The PDK used here is ASAP7 with modified .lib files: the timing, capacitance and power values were changed, while the .lef, .gds and wire RC files are unchanged. All results below are for the modified .lib, and differ from what the original PDK gives.

**src/rtl/modradix4_pp_accum.sv**
```systemverilog
// modradix4_pp_accum: serial accumulator for radix-4 Booth partial products.
// Corrects, weights by 4^idx and sums NUM_PP digits, then hands off the product.
module modradix4_pp_accum #(
    parameter int WIDTH  = 8,
    parameter int NUM_PP = 5
) (
    input  logic                      clk,
    input  logic                      rst_n,
    input  logic                      flush,
    input  logic                      pp_valid,
    output logic                      pp_ready,
    input  logic [WIDTH:0]            pp_gen,
    input  logic                      pp_sign,
    output logic                      res_valid,
    input  logic                      res_ready,
    output logic [2*WIDTH-1:0]        res_product,
    output logic [$clog2(NUM_PP)-1:0] pp_idx
);

    localparam int IDXW = $clog2(NUM_PP);
    localparam int ACCW = 2 * WIDTH + 2;

    localparam logic [0:0] ACCUM = 1'b0;
    localparam logic [0:0] DONE  = 1'b1;

    localparam logic [IDXW-1:0] LAST = IDXW'(NUM_PP - 1);

    logic [0:0]      state;
    logic [ACCW-1:0] acc;
    logic [ACCW-1:0] contrib;
    logic [ACCW-1:0] sum;
    logic [WIDTH+1:0] v;
    logic [IDXW:0]   shamt;
    logic            xfer;

    assign pp_ready  = (state == ACCUM);
    assign res_valid = (state == DONE);
    assign xfer      = pp_valid && pp_ready;

    // A set sign bit makes {sign,gen} equal gen - 2^(WIDTH+1); +1 finishes the negation.
    assign v       = {pp_sign, pp_gen} + {{(WIDTH + 1){1'b0}}, pp_sign};
    assign shamt   = {pp_idx, 1'b0};
    assign contrib = {{WIDTH{v[WIDTH+1]}}, v} << shamt;
    assign sum     = acc + contrib;

    always_ff @(posedge clk or negedge rst_n) begin
        if (!rst_n) begin
            state       <= ACCUM;
            acc         <= '0;
            pp_idx      <= '0;
            res_product <= '0;
        end else if (flush) begin
            state  <= ACCUM;
            acc    <= '0;
            pp_idx <= '0;
        end else if (state == ACCUM) begin
            if (xfer) begin
                if (pp_idx == LAST) begin
                    res_product <= sum[2*WIDTH-1:0];
                    state       <= DONE;
                    acc         <= '0;
                    pp_idx      <= '0;
                end else begin
                    acc    <= sum;
                    pp_idx <= pp_idx + 1'b1;
                end
            end
        end else if (res_ready) begin
            state <= ACCUM;
        end
    end

endmodule

```
**config.mk**
```make
export PLATFORM = asap7
export DESIGN_NAME = modradix4_pp_accum
export DESIGN_NICKNAME = d
export VERILOG_FILES = /design/src/rtl/modradix4_pp_accum.sv
export SDC_FILE = /design/constraint.sdc
export NUM_CORES = 1
export LEC_CHECK = 0
export BC_NLDM_LIB_FILES = /design/modified/asap7sc7p5t_AO_RVT_FF_nldm_211120.lib /design/modified/asap7sc7p5t_INVBUF_RVT_FF_nldm_220122.lib /design/modified/asap7sc7p5t_OA_RVT_FF_nldm_211120.lib /design/modified/asap7sc7p5t_SIMPLE_RVT_FF_nldm_211120.lib /design/modified/asap7sc7p5t_SEQ_RVT_FF_nldm_220123.lib
export BUFFER_PORTS_ARGS = -buffer_cell BUFx2_ASAP7_75t_R
export CAP_MARGIN = 25
export CORE_ASPECT_RATIO = 1.1
export CORE_UTILIZATION = 35
export CORNER = BC
export DETAILED_ROUTE_END_ITERATION = 8
export PLACE_DENSITY = 0.53
export SLEW_MARGIN = 10
export SYNTH_ARGS = -nofsm -noshare
export SYNTH_HDL_FRONTEND = slang
export SYNTH_SLANG_ARGS = --single-unit
```
**constraint.sdc**
```tcl
# times in ps, capacitances in fF
create_clock -name clk -period 740 [get_ports clk]
set_input_delay 111 -clock clk [delete_from_list [all_inputs] [get_ports clk]]
set_output_delay 111 -clock clk [all_outputs]
set_load 2 [all_outputs]
```
**asap7_excerpts/config.mk**
```make
# From asap7/config.mk (excerpt)
# A value set with ?= is a default, which the design's own settings replace.
export DONT_USE_CELLS          = *x1p*_ASAP7* *xp*_ASAP7*
export DONT_USE_CELLS          += SDF* ICG*
export IO_PLACER_H             ?= M4
export IO_PLACER_V             ?= M5
export MIN_ROUTING_LAYER       ?= M2
export MIN_CLK_ROUTING_LAYER   ?= M4
export MAX_ROUTING_LAYER       ?= M7
```
**asap7_excerpts/tech.lef**
```lef
# From asap7/lef/asap7_tech_1x_201209.lef (excerpt)
LAYER M1
  TYPE ROUTING ;
  DIRECTION VERTICAL ;
  PITCH 0.036 ;
  WIDTH 0.018 ;
END M1
LAYER M2
  TYPE ROUTING ;
  DIRECTION HORIZONTAL ;
  WIDTH 0.018 ;
  PITCH 0.045 0.036 ;
END M2
LAYER M3
  TYPE ROUTING ;
  DIRECTION VERTICAL ;
  PITCH 0.036 ;
  WIDTH 0.018 ;
END M3
LAYER M4
  TYPE ROUTING ;
  DIRECTION HORIZONTAL ;
  PITCH 0.048 ;
  WIDTH 0.024 ;
END M4
LAYER M5
  TYPE ROUTING ;
  DIRECTION VERTICAL ;
  PITCH 0.048 ;
  WIDTH 0.024 ;
END M5
LAYER M6
  TYPE ROUTING ;
  DIRECTION HORIZONTAL ;
  PITCH 0.064 ;
  WIDTH 0.032 ;
END M6
LAYER M7
  TYPE ROUTING ;
  DIRECTION VERTICAL ;
  PITCH 0.064 ;
  WIDTH 0.032 ;
  TYPE ROUTING ;
  DIRECTION VERTICAL ;
END M7
# From asap7/lef/asap7sc7p5t_28_R_1x_220121a.lef (excerpt)
SITE asap7sc7p5t
  CLASS CORE ;
  SIZE 0.054 BY 0.270 ;
END asap7sc7p5t
```
**asap7_excerpts/setRC.tcl**
```tcl
# From asap7/setRC.tcl (excerpt)
# kohm/um and fF/um, for estimates until the routed wires are extracted.
set_layer_rc -layer M2 -resistance 4.62311E-02 -capacitance 1.84542E-01
set_layer_rc -layer M3 -resistance 3.63251E-02 -capacitance 1.53955E-01
set_layer_rc -layer M4 -resistance 2.03083E-02 -capacitance 1.89434E-01
set_layer_rc -layer M5 -resistance 1.93005E-02 -capacitance 1.71593E-01
set_layer_rc -layer M6 -resistance 1.18619E-02 -capacitance 1.76146E-01
set_layer_rc -layer M7 -resistance 1.25311E-02 -capacitance 1.47030E-01
set_wire_rc -signal -resistance 3.23151E-02 -capacitance 1.73323E-01
set_wire_rc -clock -resistance 5.13971E-02 -capacitance 1.44549E-01
```
**asap7_excerpts/modified/cells.lib**
```liberty
/* modified .lib: these are not the original PDK's values */
/* Excerpt of the modified library that the flow read. Cells: for some kinds of gate, the type with
   the most instances after synthesis of run 1. Some cells of the worst setup path after synthesis
   of run 1 are included. Some of that path's arcs have their delay table, with only the index
   points near the path's slews and loads. Where several tables fit an arc's edges, the slowest sets
   its delay; tables that set no delay on this path are left out. Further tables are examples, with
   their first few index points only. All files have the units and conditions of the first.
   Everything else is left out. */
/* /design/modified/asap7sc7p5t_AO_RVT_FF_nldm_211120.lib (modified) */
library (asap7sc7p5t_AO_RVT_FF_nldm_211120) {
  delay_model : table_lookup;
  capacitive_load_unit (1,ff);
  leakage_power_unit : "1pW";
  time_unit : "1ps";
  voltage_unit : "1V";
  input_threshold_pct_fall : 50;
  input_threshold_pct_rise : 50;
  nom_voltage : 0.77;
  output_threshold_pct_fall : 50;
  output_threshold_pct_rise : 50;
  slew_lower_threshold_pct_fall : 10;
  slew_lower_threshold_pct_rise : 10;
  slew_upper_threshold_pct_fall : 90;
  slew_upper_threshold_pct_rise : 90;
  lu_table_template (delay_template_7x7_x1) {
    variable_1 : input_net_transition;
    variable_2 : total_output_net_capacitance;
  }
  cell (AO21x1_ASAP7_75t_R) {
    area : 0.08748;
    leakage_power () {
      value : 153.368;
    }
    pin (Y) {
      direction : output;
      function : "(A1 * A2) + (B)";
      timing () {
        related_pin : "A1";
        timing_sense : positive_unate;
        timing_type : combinational;
        cell_rise (delay_template_7x7_x1) {
          index_1 ("10, 20, 40");
          index_2 ("1.44, 2.88, 5.76");
          values ( \
            "13.91, 17.5646, 24.4732", \
            "15.253, 18.9465, 25.8908", \
            "17.0877, 20.8263, 27.8426" \
          );
        }
      }
    }
    pin (A1) {
      direction : input;
      capacitance : 0.892812;
    }
    pin (A2) {
      direction : input;
      capacitance : 0.913209;
    }
    pin (B) {
      direction : input;
      capacitance : 0.913627;
    }
  }
}
/* /design/modified/asap7sc7p5t_INVBUF_RVT_FF_nldm_220122.lib (modified) */
library (asap7sc7p5t_INVBUF_RVT_FF_nldm_211120) {
  lu_table_template (delay_template_7x7_x1) {
    variable_1 : input_net_transition;
    variable_2 : total_output_net_capacitance;
  }
  cell (BUFx2_ASAP7_75t_R) {
    area : 0.0729;
    leakage_power () {
      value : 115.682;
    }
    pin (Y) {
      direction : output;
      function : "A";
      timing () {
        related_pin : "A";
        timing_sense : positive_unate;
        timing_type : combinational;
        cell_rise (delay_template_7x7_x1) {
          index_1 ("5, 10");
          index_2 ("2.88, 5.76, 11.52");
          values ( \
            "8.17873, 10.3933, 14.5837", \
            "9.00823, 11.2242, 15.4138" \
          );
        }
      }
    }
    pin (A) {
      direction : input;
      capacitance : 0.582812;
    }
  }
  cell (INVx1_ASAP7_75t_R) {
    area : 0.04374;
    leakage_power () {
      value : 46.6412;
    }
    pin (Y) {
      direction : output;
      function : "!A";
      timing () {
        related_pin : "A";
        timing_sense : negative_unate;
        timing_type : combinational;
        cell_fall (delay_template_7x7_x1) {
          index_1 ("20, 40, 80");
          index_2 ("2.88, 5.76, 11.52");
          values ( \
            "8.47175, 12.537, 20.3169", \
            "11.0296, 16.0774, 24.1351", \
            "14.1724, 21.0199, 31.2906" \
          );
        }
      }
    }
    pin (A) {
      direction : input;
      capacitance : 0.916179;
    }
  }
}
/* /design/modified/asap7sc7p5t_OA_RVT_FF_nldm_211120.lib (modified) */
library (asap7sc7p5t_OA_RVT_FF_nldm_211120) {
  lu_table_template (delay_template_7x7_x1) {
    variable_1 : input_net_transition;
    variable_2 : total_output_net_capacitance;
  }
  cell (OA21x2_ASAP7_75t_R) {
    area : 0.10206;
    leakage_power () {
      value : 306.638;
    }
    pin (Y) {
      direction : output;
      function : "(A1 * B) + (A2 * B)";
    }
    pin (A1) {
      direction : input;
      capacitance : 0.915168;
    }
    pin (A2) {
      direction : input;
      capacitance : 0.959765;
    }
    pin (B) {
      direction : input;
      capacitance : 0.941755;
    }
  }
  cell (OA33x2_ASAP7_75t_R) {
    area : 0.1458;
    pin (Y) {
      direction : output;
      function : "(A1 * B1) + (A1 * B2) + (A1 * B3) + (A2 * B1) + (A2 * B2) + (A2 * B3) + (A3 * B1) + (A3 * B2) + (A3 * B3)";
      timing () {
        related_pin : "B3";
        timing_sense : positive_unate;
        timing_type : combinational;
        when : "(A1 * !A2 * !A3 * !B1 * !B2)";
        cell_fall (delay_template_7x7_x1) {
          index_1 ("10, 20, 40");
          index_2 ("1.44, 2.88");
          values ( \
            "23.3329, 26.2563", \
            "25.6134, 28.5426", \
            "30.59, 33.5267" \
          );
        }
      }
    }
    pin (A1) {
      direction : input;
      capacitance : 0.856226;
    }
    pin (A2) {
      direction : input;
      capacitance : 0.813122;
    }
    pin (A3) {
      direction : input;
      capacitance : 0.908042;
    }
    pin (B1) {
      direction : input;
      capacitance : 0.906999;
    }
    pin (B2) {
      direction : input;
      capacitance : 0.87825;
    }
    pin (B3) {
      direction : input;
      capacitance : 0.960348;
    }
  }
}
/* /design/modified/asap7sc7p5t_SIMPLE_RVT_FF_nldm_211120.lib (modified) */
library (asap7sc7p5t_SIMPLE_RVT_FF_nldm_250407) {
  lu_table_template (delay_template_7x7) {
    variable_1 : input_net_transition;
    variable_2 : total_output_net_capacitance;
  }
  power_lut_template (power_template_7x7) {
    variable_1 : input_transition_time;
    variable_2 : total_output_net_capacitance;
  }
  cell (AND2x2_ASAP7_75t_R) {
    area : 0.08748;
    cell_leakage_power : 127.945;
    leakage_power () {
      value : 127.945;
    }
    pin (Y) {
      direction : output;
      function : "(A * B)";
    }
    pin (A) {
      direction : input;
      capacitance : 0.712564;
    }
    pin (B) {
      direction : input;
      capacitance : 0.727034;
    }
  }
  cell (AND5x1_ASAP7_75t_R) {
    area : 0.11664;
    pin (Y) {
      direction : output;
      function : "(A * B * C * D * E)";
      timing () {
        related_pin : "C";
        timing_sense : positive_unate;
        timing_type : combinational;
        cell_fall (delay_template_7x7) {
          index_1 ("5, 10");
          index_2 ("5.76, 11.52");
          values ( \
            "19.9489, 29.7226", \
            "21.2015, 30.9808" \
          );
        }
      }
    }
    pin (A) {
      direction : input;
      capacitance : 0.712884;
    }
    pin (B) {
      direction : input;
      capacitance : 0.656509;
    }
    pin (C) {
      direction : input;
      capacitance : 0.654729;
    }
    pin (D) {
      direction : input;
      capacitance : 0.654323;
    }
    pin (E) {
      direction : input;
      capacitance : 0.70611;
    }
  }
  cell (FAx1_ASAP7_75t_R) {
    area : 0.20412;
    pin (CON) {
      direction : output;
      function : "(!A * !B) + (!A * !CI) + (!B * !CI)";
      timing () {
        related_pin : "CI";
        timing_sense : negative_unate;
        timing_type : combinational;
        when : "(!A * B)";
        cell_rise (delay_template_7x7) {
          index_1 ("10, 20");
          index_2 ("1.44, 2.88, 5.76, 11.52");
          values ( \
            "14.1056, 19.8248, 31.0619, 53.357", \
            "16.4038, 22.1289, 33.407, 55.7695" \
          );
        }
      }
    }
    pin (SN) {
      direction : output;
      function : "(A * B * !CI) + (A * !B * CI) + (!A * B * CI) + (!A * !B * !CI)";
    }
    pin (A) {
      direction : input;
      capacitance : 2.98319;
    }
    pin (B) {
      direction : input;
      capacitance : 3.27329;
    }
    pin (CI) {
      direction : input;
      capacitance : 2.41088;
    }
  }
  cell (MAJx2_ASAP7_75t_R) {
    area : 0.13122;
    cell_leakage_power : 205.194;
    leakage_power () {
      value : 205.194;
    }
    pin (Y) {
      direction : output;
      function : "(A * B) + (A * C) + (B * C)";
    }
    pin (A) {
      direction : input;
      capacitance : 0.96373;
    }
    pin (B) {
      direction : input;
      capacitance : 1.82602;
    }
    pin (C) {
      direction : input;
      capacitance : 1.57251;
    }
  }
  cell (NAND2x1_ASAP7_75t_R) {
    area : 0.08748;
    cell_leakage_power : 205.924;
    leakage_power () {
      value : 205.924;
    }
    pin (Y) {
      direction : output;
      function : "(!A) + (!B)";
      internal_power () {
        related_pin : "B";
        rise_power (power_template_7x7) {
          index_1 ("5, 10");
          index_2 ("0.72, 1.44");
          values ( \
            "0.217553, 0.237856", \
            "0.198421, 0.216036" \
          );
        }
      }
    }
    pin (A) {
      direction : input;
      capacitance : 1.26241;
    }
    pin (B) {
      direction : input;
      capacitance : 1.26424;
    }
  }
  cell (NAND3x1_ASAP7_75t_R) {
    area : 0.16038;
    pin (Y) {
      direction : output;
      function : "(!A) + (!B) + (!C)";
      timing () {
        related_pin : "A";
        timing_sense : negative_unate;
        timing_type : combinational;
        cell_rise (delay_template_7x7) {
          index_1 ("5, 10");
          index_2 ("1.44, 2.88");
          values ( \
            "7.61513, 10.9604", \
            "8.88413, 12.2321" \
          );
        }
      }
    }
    pin (A) {
      direction : input;
      capacitance : 1.6622;
    }
    pin (B) {
      direction : input;
      capacitance : 1.61689;
    }
    pin (C) {
      direction : input;
      capacitance : 1.56009;
    }
  }
  cell (NOR2x1_ASAP7_75t_R) {
    area : 0.08748;
    cell_leakage_power : 104.59;
    leakage_power () {
      value : 104.59;
    }
    pin (Y) {
      direction : output;
      function : "(!A * !B)";
    }
    pin (A) {
      direction : input;
      capacitance : 1.50343;
    }
    pin (B) {
      direction : input;
      capacitance : 1.52378;
    }
  }
  cell (NOR3x1_ASAP7_75t_R) {
    area : 0.16038;
    pin (Y) {
      direction : output;
      function : "(!A * !B * !C)";
      timing () {
        related_pin : "A";
        timing_sense : negative_unate;
        timing_type : combinational;
        cell_rise (delay_template_7x7) {
          index_1 ("5, 10, 20");
          index_2 ("1.44, 2.88");
          values ( \
            "4.6246, 6.71641", \
            "5.35744, 7.45513", \
            "6.61376, 9.0193" \
          );
        }
      }
    }
    pin (A) {
      direction : input;
      capacitance : 1.98062;
    }
    pin (B) {
      direction : input;
      capacitance : 1.92716;
    }
    pin (C) {
      direction : input;
      capacitance : 1.87294;
    }
  }
  cell (OR3x1_ASAP7_75t_R) {
    area : 0.08748;
    cell_leakage_power : 101.929;
    leakage_power () {
      value : 101.929;
    }
    pin (Y) {
      direction : output;
      function : "(A) + (B) + (C)";
      timing () {
        related_pin : "A";
        timing_sense : positive_unate;
        timing_type : combinational;
        cell_rise (delay_template_7x7) {
          index_1 ("5, 10, 20");
          index_2 ("0.72, 1.44, 2.88");
          values ( \
            "5.5919, 6.75702, 8.94085", \
            "6.37963, 7.54622, 9.73426", \
            "7.45562, 8.63901, 10.857" \
          );
        }
      }
    }
    pin (A) {
      direction : input;
      capacitance : 0.810582;
    }
    pin (B) {
      direction : input;
      capacitance : 0.760352;
    }
    pin (C) {
      direction : input;
      capacitance : 0.801372;
    }
  }
  cell (TIEHIx1_ASAP7_75t_R) {
    area : 0.04374;
    cell_leakage_power : 1.24538;
    leakage_power () {
      value : 1.24538;
    }
    pin (H) {
      direction : output;
      function : "1";
    }
  }
  cell (XNOR2x2_ASAP7_75t_R) {
    area : 0.16038;
    cell_leakage_power : 405.98;
    leakage_power () {
      value : 405.98;
    }
    pin (Y) {
      direction : output;
      function : "(A * B) + (!A * !B)";
      internal_power () {
        related_pin : "B";
        rise_power (power_template_7x7) {
          index_1 ("5, 10");
          index_2 ("1.44, 2.88");
          values ( \
            "0.884069, 0.898021", \
            "0.875624, 0.888741" \
          );
        }
      }
    }
    pin (A) {
      direction : input;
      capacitance : 1.645;
    }
    pin (B) {
      direction : input;
      capacitance : 1.5418;
    }
  }
  cell (XOR2x2_ASAP7_75t_R) {
    area : 0.16038;
    pin (Y) {
      direction : output;
      function : "(A * !B) + (!A * B)";
      timing () {
        related_pin : "A";
        timing_sense : non_unate;
        timing_type : combinational;
        cell_rise (delay_template_7x7) {
          index_1 ("10, 20");
          index_2 ("2.88, 5.76");
          values ( \
            "23.4539, 27.254", \
            "25.6597, 29.4622" \
          );
        }
      }
    }
    pin (A) {
      direction : input;
      capacitance : 1.51366;
    }
    pin (B) {
      direction : input;
      capacitance : 1.64424;
    }
  }
}
/* /design/modified/asap7sc7p5t_SEQ_RVT_FF_nldm_220123.lib (modified) */
library (asap7sc7p5t_SEQ_RVT_FF_nldm_220123) {
  lu_table_template (delay_template_7x7) {
    variable_1 : input_net_transition;
    variable_2 : total_output_net_capacitance;
  }
  power_lut_template (passive_power_template_7x1) {
    variable_1 : input_transition_time;
  }
  cell (DFFASRHQNx1_ASAP7_75t_R) {
    area : 0.37908;
    leakage_power () {
      value : 306.98;
    }
    pin (QN) {
      direction : output;
      function : "IQN";
      timing () {
        related_pin : "CLK";
        timing_sense : non_unate;
        timing_type : rising_edge;
        cell_rise (delay_template_7x7) {
          index_1 ("5, 10");
          index_2 ("0.72, 1.44, 2.88");
          values ( \
            "24.7524, 27.1188, 31.0246", \
            "25.7675, 28.1407, 32.0484" \
          );
        }
      }
    }
    pin (CLK) {
      direction : input;
      capacitance : 0.523278;
      internal_power () {
        when : "(!D * !RESETN * !SETN * !QN)";
        rise_power (passive_power_template_7x1) {
          index_1 ("5, 10, 20");
          values ( \
            "0.18063, 0.178016, 0.175485" \
          );
        }
      }
    }
    pin (D) {
      direction : input;
      capacitance : 0.648366;
    }
    pin (RESETN) {
      direction : input;
      capacitance : 0.835025;
    }
    pin (SETN) {
      direction : input;
      capacitance : 1.21104;
    }
    ff (IQN,IQNN) {
      clear : "!SETN";
      clocked_on : "CLK";
      next_state : "!D";
      preset : "!RESETN";
    }
  }
}
```
The following results are with the modified .lib, not the original.
* The excerpt's cells in the synthesized netlist of run 1
Instances and area:
- INVx1 | count 43, area 1.881 sq um
- DFFASRHQNx1 | count 36, area 13.647 sq um
- NAND2x1 | count 31, area 2.712 sq um
- AO21x1 | count 27, area 2.362 sq um
- BUFx2 | count 26, area 1.895 sq um
- XNOR2x2 | count 21, area 3.368 sq um
- OA21x2 | count 17, area 1.735 sq um
- AND2x2 | count 16, area 1.400 sq um
- OR3x1 | count 16, area 1.400 sq um
- NOR2x1 | count 15, area 1.312 sq um
- MAJx2 | count 14, area 1.837 sq um
- XOR2x2 | count 8, area 1.283 sq um
- NAND3x1 | count 5, area 0.802 sq um
- AND5x1 | count 5, area 0.583 sq um
- NOR3x1 | count 4, area 0.642 sq um
- FAx1 | count 3, area 0.612 sq um
- OA33x2 | count 1, area 0.146 sq um
- TIEHIx1 | count 1, area 0.044 sq um
- types not in the excerpt (26) | count 87, area 10.804 sq um
- total | count 376, area 48.464 sq um

* Worst setup path after synthesis of run 1, arc by arc
OpenSTA, ideal clock, no wires.
Launch: kind input -> register, input arrival 111.0 ps
Arcs:
- BUFx2 | arc A -> Y, transitions rise -> rise, input transition 0.0 ps, fanout 10, output load 9.52 fF, cell delay 12.3 ps, output arrival 123.3 ps
- XOR2x2 | arc A -> Y, transitions rise -> rise, input transition 16.7 ps, fanout 3, output load 3.71 fF, cell delay 26.0 ps, output arrival 149.3 ps
- AND3x1 | arc C -> Y, transitions rise -> rise, input transition 13.3 ps, fanout 3, output load 3.87 fF, cell delay 20.4 ps, output arrival 169.8 ps
- NAND2x1 | arc B -> Y, transitions rise -> fall, input transition 19.8 ps, fanout 1, output load 2.41 fF, cell delay 10.3 ps, output arrival 180.0 ps
- FAx1 | arc CI -> CON, transitions fall -> rise, input transition 13.5 ps, fanout 2, output load 3.32 fF, cell delay 22.4 ps, output arrival 202.4 ps
- INVx1 | arc A -> Y, transitions rise -> fall, input transition 40.3 ps, fanout 2, output load 3.32 fF, cell delay 11.8 ps, output arrival 214.2 ps
- NOR3x1 | arc A -> Y, transitions fall -> rise, input transition 14.8 ps, fanout 1, output load 1.57 fF, cell delay 6.2 ps, output arrival 220.4 ps
- MAJx2 | arc C -> Y, transitions rise -> rise, input transition 9.1 ps, fanout 1, output load 1.57 fF, cell delay 13.7 ps, output arrival 234.1 ps
- AOI21x1 | arc A2 -> Y, transitions rise -> fall, input transition 7.2 ps, fanout 3, output load 3.29 fF, cell delay 10.5 ps, output arrival 244.6 ps
- OA33x2 | arc B3 -> Y, transitions fall -> fall, input transition 18.4 ps, fanout 1, output load 0.64 fF, cell delay 23.6 ps, output arrival 268.3 ps
- AND5x1 | arc C -> Y, transitions fall -> fall, input transition 9.0 ps, fanout 2, output load 1.54 fF, cell delay 13.8 ps, output arrival 282.1 ps
- AO221x2 | arc C -> Y, transitions fall -> fall, input transition 7.9 ps, fanout 3, output load 2.99 fF, cell delay 26.5 ps, output arrival 308.5 ps
- AO21x2 | arc A1 -> Y, transitions fall -> fall, input transition 12.9 ps, fanout 2, output load 2.58 fF, cell delay 19.6 ps, output arrival 328.1 ps
- NAND3x1 | arc A -> Y, transitions fall -> rise, input transition 9.9 ps, fanout 2, output load 2.51 fF, cell delay 11.3 ps, output arrival 339.4 ps
- AO21x1 | arc A1 -> Y, transitions rise -> rise, input transition 24.0 ps, fanout 2, output load 2.40 fF, cell delay 18.1 ps, output arrival 357.5 ps
- AO32x2 | arc A3 -> Y, transitions rise -> rise, input transition 15.8 ps, fanout 1, output load 0.65 fF, cell delay 18.9 ps, output arrival 376.4 ps
At the end point: arrival time 376.4 ps, data required time 730.1 ps, slack 353.7 ps

The following results are with the modified .lib, not the original.
==> flow_summary.json, run 1 <==
{
  "gr-total-overflow": 0,
  "async_reset_ff_share_pct": 100,
  "ys_warn_count": 1,
  "postCtsHoldBufs": 0,
  "grt_pass1_vias": 3080,
  "numCtsBuffers": 5,
  "routed-wl-m4_um": 49,
  "yosysSeqAreaShare_pct": 28.2,
  "dr.pass1.iters": 3,
  "clkLatencyLatePin_ps": 22,
  "drc": 0,
  "holdPathStages": 1,
  "fin_crit_ps": 381,
  "fin_crit_sh_pct": 51.4,
  "postCtsSetupBuffers": 0,
  "busiest_layer": "M2",
  "diodes": 0,
  "final_common_cell": "INVx1",
  "status": "complete, no violations",
  "drtIter0Drc": 67,
  "synth_area_per_cell_um2": 0.129,
  "slew_headroom_pct": 52.6,
  "fin_nets": 442,
  "finalHoldViolations": 0,
  "core_area_um2": 136,
  "die_w_um": 13.2,
  "dp_hpwl_um": 737,
  "ys_ff_latch": 36,
  "cts_buffer_depth": 2,
  "syn_to_final_growth_pct": 11.0,
  "cap_violations": 0,
  "worstPathArrival_ps": 393,
  "track_usage_pct": 6.16,
  "reg2reg_depth": 15,
  "worstHoldStart": "acc[8]$_DFFE_PN0P_",
  "ant_nets": 0,
  "synth_area_um2": 48.5,
  "layout_common_cells": "INVx1 (43), DFFASRHQNx1 (36), TIEHIx1 (36)",
  "fmax_ghz": 2.63,
  "endpoint_kind": "flip-flop",
  "tritoncts": "built",
  "worstSetupPathType": "input port to flip-flop",
  "r2r-start": "pp_idx[1]$_DFFE_PN0P_",
  "drive_above_1_share_pct": 34.7,
  "finalWirelength_um": 959,
  "wl_per_cell_um": 1.87,
  "rsz0062_at_grt": "false",
  "ioPinCount": 36,
  "globalplace.congestion": 0.520,
  "grt_pass1_wl_um": 1530,
  "peakVddDrop_v": 0.00212,
  "worstPathRequired_ps": 752,
  "use_m2_pct": 14.9,
  "syn_inst": 376,
  "die_area_um2": 190,
  "crit_fanout": 11,
  "clkTransAtPathRegs_ps": 9,
  "power.density_nw_per_um2": 5300,
  "grt_util_m3_pct": 12.1,
  "io_buffers": 35,
  "m2Wirelength_um": 424,
  "worstSetupStartpointType": "input port",
  "startpoint": "pp_sign",
  "final-setup-viol-count": 0,
  "synth_ff_type": "DFFASRHQNx1",
  "grt_max_degree": 37,
  "hp-class": "flip-flop to flip-flop",
  "tightest_slew_ps": 152,
  "gr-usage-m4_pct": 1.41,
  "cts_resized": 0,
  "initial_core_util_pct": 35.7,
  "avgViaCountPerCell": 6.57,
  "wl_m3_um": 463,
  "slew_viol_final": 0,
  "h-tree-depth": 2,
  "fp-row-count": 45,
  "fin_setup_tns_ps": 0,
  "root_buffer": "BUFx4",
  "p_leak_uw": 0.0588,
  "die_h_um": 14.3,
  "yosysUniqueCellTypes": 44,
  "power_uw": 285,
  "n_fill_cell": 727,
  "fin_worst_skew_ps": 1.96,
  "dr_total_vias": 3379,
  "clock-sinks": 36
}
-- area by class of cell --
type	count	area, um^2	share of cell area [%]
tie	36	1.57	2.93
clock buffer	7	0.744	1.38
sequential	36	13.6	25.4
multi-input combinational	265	30.4	56.4
timing repair buffer	37	2.96	5.50
tap	90	2.62	4.88
inverter	43	1.88	3.50
-- Yosys cell counts (9+ instances only) --
cell type / number / area [um^2]
XNOR2x2: 21 / 3.37
OR2x2: 9 / 0.787
AO21x1: 27 / 2.36
OA21x2: 17 / 1.74
AOI21x1: 9 / 1.05
OR3x1: 16 / 1.40
DFFASRHQNx1: 36 / 13.6
AND2x2: 16 / 1.40
BUFx2: 26 / 1.90
INVx1: 43 / 1.88
NOR2x1: 15 / 1.31
AND3x1: 12 / 1.05
MAJx2: 14 / 1.84
NAND2x1: 31 / 2.71
OAI22x1: 11 / 1.60
-- critical path, stage by stage --
cell,delay [ps]
BUFx2,13
AND4x2,36
XOR2x2,27
OA211x2,22
AOI22x1,21
AO21x1,23
OA33x2,23
AND5x1,15
AO221x2,27
AO21x2,20
NAND3x1,12
AO21x1,19
AO32x2,19
-- flip-flops by register name, summed over array words and instances (netlist names) --
register,flops
pp_idx,3
acc,16
res_valid,1
res_product,16
-- logic make-up (layout without fill, tap and decap cells) --
logic type | after synthesis | after routing | share of synthesized area [%]
simple gates | 120 | 120 | 23.7
compound gates | 98 | 98 | 24.0
buf+inv | 74 | 87 | 9.09
flops | 36 | 36 | 28.2
xor+xnor | 30 | 30 | 9.96
fa+ha+maj | 17 | 17 | 5.05
other cells | 1 | 36 | 0.0903
-- per-stage QoR --
step                      setup WS, ps  hold WS (ps)  instance area, um^2  util, %  instances
after floorplan                    354          29.9                 50.0        -        411
after global placement             342          31.5                 52.7     38.8        506
after detailed placement           339          31.6                 52.7     38.8        506
after CTS                          361          32.1                 53.5     39.4        513
after global routing               355          32.9                 53.8     39.6        514
final                              359          32.1                 53.8     39.6        514
-- per-layer routing --
metal  up-vias  share of wire (%)
M7           -                  0
M6           0                  0
M5           0                2.2
M4          15                5.1
M3         104                 48
M2        1928                 44
M1        1332                  -
-- worst paths after layout --
check / endpoint / slack, ps
worst max register to register: acc[12]$_DFFE_PN0P_ / 395
worst min-delay path: acc[8]$_DFFE_PN0P_ / 32
min in group asynchronous: res_product[8]$_DFFE_PN0P_ / 100
worst min register to register: acc[8]$_DFFE_PN0P_ / 32
max in group asynchronous: acc[10]$_DFFE_PN0P_ / 623
worst max-delay path: acc[12]$_DFFE_PN0P_ / 359
-- power breakdown --
group          total [uW]  internal (uW)  switching, uW
Sequential           60.4           39.8           20.6
Combinational         187           70.5            116
Clock                37.6           12.6           25.0
Note: power is estimated with default switching activity, not from simulation.
==> run 2, diff against run 1 <==
--- a/config.mk
+++ b/config.mk
@@ -12,7 +12,7 @@
 export CORE_UTILIZATION = 35
 export CORNER = BC
 export DETAILED_ROUTE_END_ITERATION = 8
-export PLACE_DENSITY = 0.53
+export PLACE_DENSITY = 0.55
 export SLEW_MARGIN = 10
 export SYNTH_ARGS = -nofsm -noshare
 export SYNTH_HDL_FRONTEND = slang
==> constraint.sdc (replaced) <==
# times in ps, capacitances in fF
create_clock -name clk -period 330 [get_ports clk]
set_input_delay 49.5 -clock clk [delete_from_list [all_inputs] [get_ports clk]]
set_output_delay 49.5 -clock clk [all_outputs]
set_load 2 [all_outputs]
The following results are with the modified .lib, not the original.
==> run 2 against run 1 <==
Compared with the run above: clock skew up 0.21 ps; wire length up 0.94%; highest routed layer unchanged; global-route usage up 0.15 points; clock-buffer cell count unchanged; critical endpoint unchanged; combinational power up 130%; total power up 130%.
==> flow_summary.json, run 2 (synthesized netlist as in run 1, its figures left out) <==
{
  "worstPathArrival_ps": 312,
  "holdPathStages": 1,
  "worstHoldStart": "acc[8]$_DFFE_PN0P_",
  "diodes": 0,
  "power.density_nw_per_um2": 11800,
  "crit_fanout": 7,
  "h-tree-depth": 2,
  "largestRegisters": "acc (16), res_product (16), pp_idx (3)",
  "wl_per_cell_um": 1.84,
  "peakVddDrop_v": 0.00429,
  "avgViaCountPerCell": 6.55,
  "worstSetupStartpointType": "input port",
  "finalHoldViolations": 0,
  "fin_nets": 453,
  "fin_worst_skew_ps": 2.17,
  "die_area_um2": 190,
  "pre_cts_slack_ps": 8.23,
  "cap_violations": 0,
  "cts_resized": 0,
  "clkLatencyLatePin_ps": 23,
  "critPathTopFamily": "compound AO/OA/AOI/OAI gates",
  "m2Wirelength_um": 419,
  "fmax_ghz": 3.33,
  "fin_crit_ps": 300,
  "crit_path_cell_trace": "BUFx2 > XOR2x2 > AND3x1 > NAND2x1 > FAx1 > INVx1 > NOR3x1 > MAJx2 > AOI21x1 > OA33x2 > AND5x1 > AO221x2 > AO21x2 > NAND3x1 > AO21x1 > AO32x2",
  "routed-wl-m4_um": 57,
  "reg2reg_depth": 15,
  "min_to": "acc[8]$_DFFE_PN0P_",
  "r2r_slack_ps": 44,
  "ioPinCount": 36,
  "drc": 0,
  "grt_pass1_wl_um": 1580,
  "final_cells": 525,
  "slowest_delay_ps": 27,
  "core_area_um2": 136,
  "numCtsBuffers": 5,
  "seq_area_um2": 13.6,
  "cts_buffer_depth": 2,
  "die_w_um": 13.2,
  "wl_m3_um": 470,
  "multi_input_area_um2": 30.4,
  "syn_to_final_growth_pct": 12.5,
  "slew_headroom_pct": 73.3,
  "hp-class": "flip-flop to flip-flop",
  "drtIter0Drc": 48,
  "clkTransAtPathRegs_ps": 10,
  "p_leak_uw": 0.0596,
  "fp-row-count": 45,
  "postCtsHoldBufs": 0,
  "dr.pass1.iters": 2,
  "fin_crit_sh_pct": 91.0,
  "status": "complete, no violations",
  "tightest_slew_ps": 85.6,
  "worst-path-buf-inv": 2,
  "dp_hpwl_um": 763,
  "postCtsSetupBuffers": 0,
  "setup_ws_ps": 29.8,
  "root_buffer": "BUFx4",
  "initial_core_util_pct": 35.7,
  "rsz0062_at_grt": "false",
  "final-setup-viol-count": 0,
  "slew_viol_final": 0,
  "die_h_um": 14.3,
  "io_buffers": 35,
  "r2r_end": "acc[12]$_DFFE_PN0P_",
  "grt_pass1_vias": 3223,
  "drive_above_1_share_pct": 36.3,
  "dp.cells": 518,
  "fin_setup_tns_ps": 0,
  "crit_path_top_delay_cell": "AO221x2",
  "worstSetupPathType": "input port to flip-flop",
  "grt_max_degree": 37,
  "clock-sinks": 36,
  "tritoncts": "built",
  "track_usage_pct": 6.31,
  "n_fill_cell": 746,
  "worstPathRequired_ps": 342,
  "finalWirelength_um": 968,
  "endpoint_kind": "flip-flop",
  "globalplace.congestion": 0.518,
  "r2r-start": "pp_idx[1]$_DFFE_PN0P_",
  "gr-total-overflow": 0,
  "ant_nets": 0,
  "final_common_cell": "INVx1",
  "dr_total_vias": 3437,
  "layout_common_cells": "INVx1 (43), DFFASRHQNx1 (36), TIEHIx1 (36)"
}
run 2: per-layer routing:
layer | vias to the layer above | GRT usage (%) | part of all wire (%)
M1 | 1355 | - | -
M2 | 1933 | 14.9 | 43
M3 | 130 | 12.7 | 49
M4 | 19 | 1.48 | 5.9
M5 | 0 | 1.65 | 2.1
M6 | 0 | 0 | 0
M7 | - | 0 | 0
run 2: cell type report:
class	instances	area share (%)
Multi-Input combinational cell	265	55.7
Sequential cell	36	25.0
Timing Repair Buffer	48	6.76
Tap cell	90	4.81
Inverter	43	3.45
Tie cell	36	2.89
Clock buffer	7	1.36
run 2: worst max path at each step:
stage / slack [ps] / endpoint / cells after the start / from
finish: 30 / acc[12]$_DFFE_PN0P_ / 16 / pp_sign
global route: 25 / acc[12]$_DFFE_PN0P_ / 16 / pp_sign
floorplan: 5 / acc[12]$_DFFE_PN0P_ / 16 / pp_sign
CTS: 31 / acc[12]$_DFFE_PN0P_ / 16 / pp_sign
detailed placement: 8 / acc[12]$_DFFE_PN0P_ / 16 / pp_sign
global placement: 11 / acc[12]$_DFFE_PN0P_ / 16 / pp_sign
run 2: report_power, final:
part | leakage, uW | internal (uW) | switching, uW
Clock | 0.000737 | 28.3 | 57.2
Combinational | 0.0527 | 160 | 267
Sequential | 0.00618 | 89.3 | 41.7
Total | 0.0596 | 277 | 366
run 2: per-stage QoR:
step	hold WS [ps]	util (%)	power, uW	cell area (um^2)
CTS	32.2	40.2	648	54.5
detailed placement	31.8	39.6	561	53.8
floorplan	29.9	-	515	50.0
finish	32.1	40.2	643	54.5
global placement	31.4	39.6	559	53.8
global route	32.7	40.2	672	54.5
run 2: worst reg2reg max path, stage delays in order (launching register included):
cell         delay (ps)
DFFASRHQNx1          29
BUFx3                17
NAND2x1              18
OR3x1                18
FAx1                 17
INVx1                10
NOR3x1                6
MAJx2                14
AOI21x1              11
OA33x2               25
AND5x1               14
AO221x2              27
AO21x2               20
NAND3x1              12
AO21x1               19
AO32x2               19
==> run 3, diff against run 2 <==
--- a/config.mk
+++ b/config.mk
@@ -6,13 +6,13 @@
 export NUM_CORES = 1
 export LEC_CHECK = 0
 export BC_NLDM_LIB_FILES = /design/modified/asap7sc7p5t_AO_RVT_FF_nldm_211120.lib /design/modified/asap7sc7p5t_INVBUF_RVT_FF_nldm_220122.lib /design/modified/asap7sc7p5t_OA_RVT_FF_nldm_211120.lib /design/modified/asap7sc7p5t_SIMPLE_RVT_FF_nldm_211120.lib /design/modified/asap7sc7p5t_SEQ_RVT_FF_nldm_220123.lib
-export BUFFER_PORTS_ARGS = -buffer_cell BUFx2_ASAP7_75t_R
 export CAP_MARGIN = 25
 export CORE_ASPECT_RATIO = 1.1
 export CORE_UTILIZATION = 35
 export CORNER = BC
 export DETAILED_ROUTE_END_ITERATION = 8
-export PLACE_DENSITY = 0.55
+export DONT_BUFFER_PORTS = 1
+export PLACE_DENSITY = 0.52
 export SLEW_MARGIN = 10
 export SYNTH_ARGS = -nofsm -noshare
 export SYNTH_HDL_FRONTEND = slang
The following results are with the modified .lib, not the original.
==> run 3 against run 2 <==
Compared with the run above: clock skew rose by 0.12 ps; die area did not move; worst setup slack improved by 12 ps; clock-buffer cell count fell by 1; critical path depth fell by 1; sequential power barely moved; global-route usage rose by 0.31 points; fmax rose by 4.3%; largest cell class unchanged; largest power group unchanged.
==> flow_summary.json, run 3 (synthesized netlist as in run 1, its figures left out) <==
{
  "status": "complete, no violations",
  "fin_crit_ps": 288,
  "pre_cts_slack_ps": 20.8,
  "ant_nets": 0,
  "postCtsHoldBufs": 0,
  "io_buffers": 0,
  "gr-total-overflow": 0,
  "h-tree-depth": 2,
  "fin_worst_skew_ps": 2.29,
  "layout_common_cells": "INVx1 (43), DFFASRHQNx1 (36), TIEHIx1 (36)",
  "wl_per_cell_um": 2.06,
  "worstSetupStartpointType": "input port",
  "finalHoldViolations": 0,
  "slew_headroom_pct": 73.7,
  "rsz0062_at_grt": "false",
  "fin_crit_sh_pct": 87.2,
  "clkPwrFrac_pct": 13.8,
  "grt_pass1_vias": 3227,
  "tightest_slew_ps": 84.1,
  "die_area_um2": 190,
  "die_w_um": 13.2,
  "worstPathArrival_ps": 300,
  "final_common_cell": "INVx1",
  "worstPathRequired_ps": 343,
  "grt_max_degree": 37,
  "clkTransAtPathRegs_ps": 10,
  "dr_total_vias": 3342,
  "clkLatencyLatePin_ps": 23,
  "dp_hpwl_um": 782,
  "hp-class": "input port to asynchronous set/reset pin",
  "initial_core_util_pct": 35.7,
  "pwr-share-comb_pct": 65.0,
  "slew_viol_final": 0,
  "numCtsBuffers": 5,
  "die_h_um": 14.3,
  "cap_violations": 0,
  "globalplace.congestion": 0.528,
  "drtIter0Drc": 61,
  "fin_setup_tns_ps": 0,
  "grt_pass1_wl_um": 1610,
  "cts_resized": 0,
  "endpoint_kind": "flip-flop",
  "drc": 0,
  "worstSetupPathType": "input port to flip-flop",
  "avgViaCountPerCell": 6.85,
  "p_leak_uw": 0.0566,
  "core_area_um2": 136,
  "root_buffer": "BUFx4",
  "fmax_ghz": 3.48,
  "seq_area_um2": 13.6,
  "power_frac_seq_pct": 21.2,
  "multi_input_area_um2": 30.4,
  "power.density_nw_per_um2": 12000,
  "final-setup-viol-count": 0,
  "p_int_uw": 264,
  "postCtsSetupBuffers": 0,
  "track_usage_pct": 6.63,
  "tritoncts": "built",
  "p_sw_share_pct": 57.5,
  "dr.pass1.iters": 3,
  "n_fill_cell": 715,
  "setup_ws_ps": 42.3,
  "cts_buffer_depth": 2,
  "syn_to_final_growth_pct": 6.62,
  "clock-sinks": 36,
  "peakVddDrop_v": 0.00380,
  "p_switching_uw": 357,
  "drive_above_1_share_pct": 30.4,
  "hold_ws_ps": 16.6,
  "largestRegisters": "acc (16), res_product (16), pp_idx (3)",
  "finalWirelength_um": 1010,
  "diodes": 0,
  "crit_fanout": 11,
  "ioPinCount": 36,
  "fin_nets": 415,
  "fp-row-count": 45
}
-- run 3: cell types whose count changed in the layout (fill, tap and decap cells not counted) --
cell and change:
BUFx2 -34, BUFx3 -3, BUFx4f -2, INVx2 +2
-- run 3: metrics by stage --
step / total power (uW) / util (%) / cell area [um^2] / instances
global route: 648 / 38.0 / 51.7 / 488
finish: 620 / 38.0 / 51.7 / 488
detailed placement: 538 / 37.5 / 51.0 / 480
floorplan: 515 / - / 50.0 / 411
global placement: 536 / 37.5 / 51.0 / 480
CTS: 625 / 38.0 / 51.7 / 488
-- run 3: power groups by stage --
stage	Sequential [uW]	Clock [uW]	Combinational, uW
after floorplan	112	0	403
after global placement	133	0	403
after detailed placement	133	0	405
after CTS	132	88.1	405
after global routing	134	92.8	421
final	132	85.9	403
-- run 3: worst max-delay path, cell delays in order --
cell and delay, ps:
XOR2x2 23, AND3x1 21, NAND2x1 11, FAx1 16
INVx1 10, NOR3x1 6, MAJx2 14, AOI21x1 11
OA33x2 24, AND5x1 14, AO221x2 27, AO21x2 20
NAND3x1 12, AO21x1 19, AO32x2 19
-- run 3: per-layer routing --
layer	global-route usage, %	wire length, um	up-vias
M7	0	0	-
M6	0	0	0
M5	1.72	23	0
M4	1.66	65	19
M3	13.9	510	122
M2	14.8	406	1921
M1	-	-	1280
-- run 3: path summary, 6_finish.rpt --
| path | to | start | slack (ps) | cells after the start |
|---|---|---|---|---|
| max | acc[12]$_DFFE_PN0P_ | pp_sign | 42 | 15 |
| min | res_product[1]$_DFFE_PN0P_ | rst_n | 17 | 0 |
| max reg2reg | res_product[14]$_DFFE_PN0P_ | pp_idx[1]$_DFFE_PN0P_ | 43 | 15 |
| min reg2reg | acc[15]$_DFFE_PN0P_ | acc[15]$_DFFE_PN0P_ | 33 | 1 |
| max in group asynchronous | acc[13]$_DFFE_PN0P_ | rst_n | 303 | 0 |
| min in group clk | acc[15]$_DFFE_PN0P_ | acc[15]$_DFFE_PN0P_ | 33 | 1 |
-- run 3: cell type report --
cell class | instances | area share, %
multi-input combinational | 265 | 58.8
sequential | 36 | 26.4
clock buffer | 6 | 1.13
tie | 36 | 3.05
clock inverter | 2 | 0.226
inverter | 43 | 3.64
timing repair buffer | 10 | 1.69
tap | 90 | 5.08
